`src/rtl/alu_seq_pkg.sv`:
```
// Shared opcode constants, sequencer state encoding and the operand-class helper
// for the ACC/BREG/ALU command sequencer.
package alu_seq_pkg;

    localparam int DATA_W_DEF = 8;
    localparam int OP_W_DEF   = 3;

    typedef enum logic [OP_W_DEF-1:0] {
        ADD = 3'd0,
        SUB = 3'd1,
        DEC = 3'd2,
        INC = 3'd3,
        OC  = 3'd4,
        BND = 3'd5,
        BOR = 3'd6,
        BXR = 3'd7
    } alu_opcode_t;

    typedef enum logic [2:0] {
        IDLE   = 3'd0,
        LOAD_A = 3'd1,
        LOAD_B = 3'd2,
        EXEC   = 3'd3,
        WRITE  = 3'd4,
        DONE   = 3'd5
    } seq_state_t;

    // Binary ops need BREG loaded with the operand before the ALU can run.
    function automatic logic is_binary(input logic [OP_W_DEF-1:0] op);
        return (op == ADD) || (op == SUB) || (op == BND) || (op == BOR) || (op == BXR);
    endfunction

endpackage

```
`src/rtl/alu_op_sequencer_if.sv`:
```
// Command handshake plus datapath strobes between the sequencer (master) and the
// front end / register-ALU datapath (slave).
interface alu_op_sequencer_if #(
    parameter int DATA_W = 8,
    parameter int OP_W   = 3
);
    logic              cmd_valid;
    logic              cmd_ready;
    logic              cmd_ld;
    logic [OP_W-1:0]   cmd_op;
    logic [DATA_W-1:0] cmd_operand;
    logic [DATA_W-1:0] bus_data;
    logic              bus_oe;
    logic              breg_we;
    logic              acc_we;
    logic [OP_W-1:0]   alu_op;
    logic              alu_oe;
    logic [DATA_W-1:0] alu_result;
    logic              alu_carry;
    logic [DATA_W-1:0] result;
    logic              busy;
    logic              done;
    logic              flag_z;
    logic              flag_c;

    modport master (
        input  cmd_valid, cmd_ld, cmd_op, cmd_operand, alu_result, alu_carry,
        output cmd_ready, bus_data, bus_oe, breg_we, acc_we, alu_op, alu_oe,
               result, busy, done, flag_z, flag_c
    );

    modport slave (
        output cmd_valid, cmd_ld, cmd_op, cmd_operand, alu_result, alu_carry,
        input  cmd_ready, bus_data, bus_oe, breg_we, acc_we, alu_op, alu_oe,
               result, busy, done, flag_z, flag_c
    );
endinterface

```
`src/rtl/alu_op_sequencer.sv`:
```
// Control FSM sequencing one ld/unary/binary command through ACC/BREG/ALU; done after 2/3/4 cycles.
// HLT freezes state and kills strobes; cmd_ready only in IDLE. Z/C flags exist only with ALU_SEQ_FLAGS_EN.
module alu_op_sequencer
    import alu_seq_pkg::*;
#(
    parameter int DATA_W = DATA_W_DEF,
    parameter int OP_W   = OP_W_DEF
) (
    input  logic               CLK,
    input  logic               RESET,
    input  logic               HLT,
    alu_op_sequencer_if.master io
);

    seq_state_t        state_q, state_d;
    logic [OP_W-1:0]   op_q;
    logic [DATA_W-1:0] operand_q;
    logic [DATA_W-1:0] result_q;
    logic              accept;
    logic              cmd_ready_s;
    logic              bus_oe_s, alu_oe_s, breg_we_s, acc_we_s, done_s;

    always_comb begin
        state_d     = state_q;
        cmd_ready_s = 1'b0;
        bus_oe_s    = 1'b0;
        alu_oe_s    = 1'b0;
        breg_we_s   = 1'b0;
        acc_we_s    = 1'b0;
        done_s      = 1'b0;
        unique case (state_q)
            IDLE: begin
                cmd_ready_s = ~HLT;
                if (io.cmd_valid && cmd_ready_s) begin
                    if (io.cmd_ld)
                        state_d = LOAD_A;
                    else if (is_binary(OP_W_DEF'(io.cmd_op)))
                        state_d = LOAD_B;
                    else
                        state_d = EXEC;
                end
            end
            LOAD_A: begin
                bus_oe_s = 1'b1;
                acc_we_s = 1'b1;
                state_d  = DONE;
            end
            LOAD_B: begin
                bus_oe_s  = 1'b1;
                breg_we_s = 1'b1;
                state_d   = EXEC;
            end
            EXEC: begin
                alu_oe_s = 1'b1;
                state_d  = WRITE;
            end
            WRITE: begin
                alu_oe_s = 1'b1;
                acc_we_s = 1'b1;
                state_d  = DONE;
            end
            DONE: begin
                done_s  = 1'b1;
                state_d = IDLE;
            end
            default: state_d = IDLE;
        endcase
    end

    assign accept = io.cmd_valid & cmd_ready_s;

    always_ff @(posedge CLK or posedge RESET) begin
        if (RESET) begin
            state_q   <= IDLE;
            op_q      <= '0;
            operand_q <= '0;
            result_q  <= '0;
        end else if (!HLT) begin
            state_q <= state_d;
            if (accept) begin
                op_q      <= io.cmd_op;
                operand_q <= io.cmd_operand;
            end
            if (state_q == LOAD_A)
                result_q <= operand_q;
            else if (state_q == WRITE)
                result_q <= io.alu_result;
        end
    end

    // Strobes are state decodes gated by HLT so a frozen cycle never writes anything.
    assign io.cmd_ready = cmd_ready_s;
    assign io.bus_oe    = bus_oe_s  & ~HLT;
    assign io.alu_oe    = alu_oe_s  & ~HLT;
    assign io.breg_we   = breg_we_s & ~HLT;
    assign io.acc_we    = acc_we_s  & ~HLT;
    assign io.done      = done_s    & ~HLT;
    assign io.bus_data  = (bus_oe_s & ~HLT) ? operand_q : '0;
    assign io.alu_op    = (state_q == EXEC || state_q == WRITE) ? op_q : '0;
    assign io.busy      = (state_q != IDLE);
    assign io.result    = result_q;

`ifdef ALU_SEQ_FLAGS_EN
    logic flag_z_q, flag_c_q;

    always_ff @(posedge CLK or posedge RESET) begin
        if (RESET) begin
            flag_z_q <= 1'b0;
            flag_c_q <= 1'b0;
        end else if (!HLT) begin
            if (state_q == LOAD_A) begin
                flag_z_q <= (operand_q == '0);
                flag_c_q <= 1'b0;
            end else if (state_q == WRITE) begin
                flag_z_q <= (io.alu_result == '0);
                flag_c_q <= io.alu_carry;
            end
        end
    end

    assign io.flag_z = flag_z_q;
    assign io.flag_c = flag_c_q;
`else
    logic unused_carry;
    assign unused_carry = io.alu_carry;
    assign io.flag_z    = 1'b0;
    assign io.flag_c    = 1'b0;
`endif

endmodule

```
`src/flat_wrapper.sv`:
```
// flat-port wrapper written by rule: the top's interface ports become plain ports
module alu_op_sequencer_flat import alu_seq_pkg::*;
#(
    parameter int DATA_W = DATA_W_DEF,
    parameter int OP_W   = OP_W_DEF
)
  (CLK, RESET, HLT, io_cmd_valid, io_cmd_ld, io_cmd_op, io_cmd_operand, io_alu_result, io_alu_carry, io_cmd_ready, io_bus_data, io_bus_oe, io_breg_we, io_acc_we, io_alu_op, io_alu_oe, io_result, io_busy, io_done, io_flag_z, io_flag_c);
  alu_op_sequencer_if #(.DATA_W(DATA_W), .OP_W(OP_W)) io_i ();
  input  logic CLK;
  input  logic RESET;
  input  logic HLT;
  input wire logic [$bits(io_i.cmd_valid)-1:0] io_cmd_valid;
  input wire logic [$bits(io_i.cmd_ld)-1:0] io_cmd_ld;
  input wire logic [$bits(io_i.cmd_op)-1:0] io_cmd_op;
  input wire logic [$bits(io_i.cmd_operand)-1:0] io_cmd_operand;
  input wire logic [$bits(io_i.alu_result)-1:0] io_alu_result;
  input wire logic [$bits(io_i.alu_carry)-1:0] io_alu_carry;
  output wire logic [$bits(io_i.cmd_ready)-1:0] io_cmd_ready;
  output wire logic [$bits(io_i.bus_data)-1:0] io_bus_data;
  output wire logic [$bits(io_i.bus_oe)-1:0] io_bus_oe;
  output wire logic [$bits(io_i.breg_we)-1:0] io_breg_we;
  output wire logic [$bits(io_i.acc_we)-1:0] io_acc_we;
  output wire logic [$bits(io_i.alu_op)-1:0] io_alu_op;
  output wire logic [$bits(io_i.alu_oe)-1:0] io_alu_oe;
  output wire logic [$bits(io_i.result)-1:0] io_result;
  output wire logic [$bits(io_i.busy)-1:0] io_busy;
  output wire logic [$bits(io_i.done)-1:0] io_done;
  output wire logic [$bits(io_i.flag_z)-1:0] io_flag_z;
  output wire logic [$bits(io_i.flag_c)-1:0] io_flag_c;
  assign io_i.cmd_valid = io_cmd_valid;
  assign io_i.cmd_ld = io_cmd_ld;
  assign io_i.cmd_op = io_cmd_op;
  assign io_i.cmd_operand = io_cmd_operand;
  assign io_i.alu_result = io_alu_result;
  assign io_i.alu_carry = io_alu_carry;
  assign io_cmd_ready = io_i.cmd_ready;
  assign io_bus_data = io_i.bus_data;
  assign io_bus_oe = io_i.bus_oe;
  assign io_breg_we = io_i.breg_we;
  assign io_acc_we = io_i.acc_we;
  assign io_alu_op = io_i.alu_op;
  assign io_alu_oe = io_i.alu_oe;
  assign io_result = io_i.result;
  assign io_busy = io_i.busy;
  assign io_done = io_i.done;
  assign io_flag_z = io_i.flag_z;
  assign io_flag_c = io_i.flag_c;
  alu_op_sequencer #(.DATA_W(DATA_W), .OP_W(OP_W)) u_core (.CLK(CLK), .RESET(RESET), .HLT(HLT), .io(io_i));
endmodule
```
`config.mk`:
```
export PLATFORM = ihp-sg13g2
export DESIGN_NAME = alu_op_sequencer_flat
export DESIGN_NICKNAME = d
export VERILOG_FILES = /design/src/rtl/alu_seq_pkg.sv /design/src/rtl/alu_op_sequencer_if.sv /design/src/rtl/alu_op_sequencer.sv /design/src/flat_wrapper.sv
export SDC_FILE = /design/constraint.sdc
export NUM_CORES = 1
export LEC_CHECK = 0
export CORE_UTILIZATION = 45
export CTS_CLUSTER_DIAMETER = 200
export DETAILED_ROUTE_END_ITERATION = 10
export DONT_BUFFER_PORTS = 1
export HOLD_SLACK_MARGIN = 0.03
export PLACE_DENSITY = 0.59
export SYNTH_ARGS = -nofsm -noshare
export SYNTH_HDL_FRONTEND = slang
export SYNTH_SLANG_ARGS = --single-unit
```
`constraint.sdc`:
```
create_clock -name CLK -period 1 [get_ports CLK]
set_input_delay 0.15 -clock CLK [delete_from_list [all_inputs] [get_ports CLK]]
set_output_delay 0.15 -clock CLK [all_outputs]
set_load 0.05 [all_outputs]
```
==> flow_metrics.env <==
export IMPL_finalSetupViolCount=15
export IMPL_finalNonFillerCells=144
export IMPL_cts_tree="built"
export IMPL_muxShareOfSynthArea_pct=23.6
export IMPL_synth_top_cell_area_share_pct=50.2
export IMPL_num_rows=17
export IMPL_cp_start_kind="flip-flop"
export IMPL_grt_max_degree=10
export IMPL_antenna_found_initial=0
export IMPL_overflow=0
export IMPL_fill_cells=202
export IMPL_place_gp_congestion=0.529
export IMPL_finalPower_mw=4.65
export IMPL_vias=805
export IMPL_grt_first_pass_wirelength_mm=6.74
export IMPL_dieHeight_um=104
export IMPL_postCtsHoldBufs=0
export IMPL_syn_to_final_growth_pct=31.6
export IMPL_drv_fanout=0
export IMPL_cp_arrival_ps=940
export IMPL_drtPass1Iterations=4
export IMPL_hold_class="in -> reg"
export IMPL_cp_required_ps=850
export IMPL_antenna_cells=0
export IMPL_hold_viol=0
export IMPL_rsz0062_at_grt="yes"
export IMPL_wl_per_cell_um=29.5
export IMPL_clkLatencyLatePin_ps=190
export IMPL_skew_ps=12.7
export IMPL_tightest_slew_ps=255
export IMPL_htree_num_levels=2
export IMPL_synth_top_area_cell="dfrbpq_1"
export IMPL_detailed_place_hpwl_mm=3.33
export IMPL_grt_pass1_vias=930
export IMPL_violations="negative setup slack"
export IMPL_grtUsageTotal_pct=5.83
export IMPL_finalCriticalPeriod_ps=1090
export IMPL_routed_wl_mm=4.25
export IMPL_synth_seq_area_share_pct=50.2
export IMPL_tns_ps=-991
export IMPL_synthMostInstantiatedCell="mux2_1"
export IMPL_synth_comb_area_leader="multiplexers"
export IMPL_synthFlopType="dfrbpq_1"
export IMPL_final_nets=169
export IMPL_clkTransAtPathRegs_ps=70
export IMPL_path_class="reg -> out"
export IMPL_numCtsBuffers=5
export IMPL_n_tap_cell=0
export IMPL_endpoint_kind="output pin"
export IMPL_yosys_top_cells_area="dfrbpq_1, mux2_1, and2_1, buf_8, buf_16"
export IMPL_die_area_um2=10800
export IMPL_ir_worst_vdd_mv=11.6
export IMPL_hold_ws_ps=79.4
export IMPL_outcome="complete, but fails checks"
export IMPL_synth_top_cells_by_count="mux2_1, dfrbpq_1, and2_1, nor2_1, inv_1"
export IMPL_drive_gt1_share_pct=36.8
export IMPL_vias_per_cell=5.59
export IMPL_period_share_pct=109
export IMPL_synthSimpleGateAreaFrac_pct=13.0
export IMPL_fp_dieW_um=104
export IMPL_clock_sinks=22
export IMPL_p_leak_nw=129
export IMPL_yosys_warnings=1
export IMPL_synth_xor_area_share_pct=1.35
export IMPL_slew_viol_final=0
export IMPL_syn_inst=104
export IMPL_synth_distinct_cells=24
export IMPL_drt_iter0_drc=40
export IMPL_final_setup_worst_slack_ps=-89.4
export IMPL_initial_core_util_pct=48.7
export IMPL_register_area_um2=1080
export IMPL_cts_path_max_buffers=2
export IMPL_max_freq_ghz=0.918
export IMPL_multi_input_comb_area_um2=927
export IMPL_syn_avg_cell_area_um2=20.7
export IMPL_drc_errors=0
export IMPL_dp_cells=125
export IMPL_ys_ff_latch=22
export IMPL_netlist_area_um2=2150
export IMPL_io_pins=53
export IMPL_cp_max_fo=7
export IMPL_synth_compound_area_share_pct=3.46
export IMPL_core_um2=4410
export IMPL_slew_headroom_pct=89.8
export IMPL_cap_violations=0
export IMPL_io_buffers=0
export IMPL_root_buffer="buf_2"
export IMPL_drtAntennaViolNets=0
export IMPL_p_per_area_nw_per_um2=1640
sequential cells by signal, summed over array words and instances (netlist names):
signal,flops
u_core.operand_q,8
u_core.state_q,3
u_core.op_q,3
u_core.io.result,8
kinds of logic (layout without fill, tap and decap cells):
group           count (synthesis)  after routing
compound gates                  7              7
xor+xnor                        2              2
simple gates                   31             31
mux                            28             28
flops                          22             22
buf+inv                        13             52
other cells                     1              2
path summary, 6_finish.rpt:
check                             startpoint                  end  slack [ps]  depth (start not counted)
min in group asynchronous              RESET  u_core.operand_q[3]         240                          1
max in group asynchronous              RESET       u_core.op_q[2]         540                          2
hold reg to reg               u_core.op_q[0]       u_core.op_q[0]         320                          1
setup / recovery           u_core.state_q[0]         io_alu_op[1]         -90                          4
hold / removal             io_cmd_operand[4]  u_core.operand_q[4]          80                          1
setup reg to reg           u_core.state_q[1]  u_core.io.result[3]          10                          7
area by class of cell:
class | count | area share, %
repair buffers | 39 | 25.2
clock inverters | 2 | 0.385
inverters | 6 | 1.22
multi-input cells | 68 | 32.8
flip-flops and latches | 22 | 38.3
tie cells | 2 | 0.513
clock buffers | 5 | 1.60
worst max-delay path: stages (launching register included):
cell and delay, ps:
dfrbpq_2 230, buf_4 130, a22oi_1 140, nor2b_1 130, buf_8 120
layout by cell type, fill, tap and decap left out:
cell and instances:
mux2_1 28, buf_8 20, dfrbpq_1 19, buf_2 11, buf_1 9, inv_1 7
and2_1 7, nor2_2 6, o21ai_1 4, nand2_1 3, and2_2 3, nor2b_1 3
dfrbpq_2 3, xor2_1 2, nand2_2 2, nor2_1 2, tielo 2, buf_16 2
buf_4 2, inv_2 1, nor3_2 1, a21o_1 1, nor3_1 1, a221oi_1 1
nand2b_1 1, nor4_2 1, a22oi_1 1, and3_2 1
metal layers:
layer	GRT usage, %	up-vias	wire, µm
Metal1	-	444	-
Metal2	14.8	359	2280
Metal3	9.19	2	1950
Metal4	0	0	19
Metal5	0	-	0
through the flow:
step / setup WS (ps) / area (µm²) / util (%)
after detailed placement: -1.59 / 2470 / 56.1
after CTS: -102 / 2780 / 63.1
after global routing: -176 / 2830 / 64.1
after floorplan: -22.5 / 2170 / -
final: -89.4 / 2830 / 64.1
after global placement: 31.1 / 2470 / 56.1
power breakdown:
| group | switching (mW) | internal (mW) |
|---|---|---|
| registers | 0.462 | 1.79 |
| logic | 0.882 | 1.23 |
| clock network | 0.183 | 0.106 |
repair_timing:
action                                  in CTS  in global routing
pin swaps                                    5                  5
endpoints found under the setup margin      29                 27
resized for setup                           26                  6
setup buffers                               10                  2
endpoints found under the hold margin        0                  0
Power figures use the tool's default switching activity.
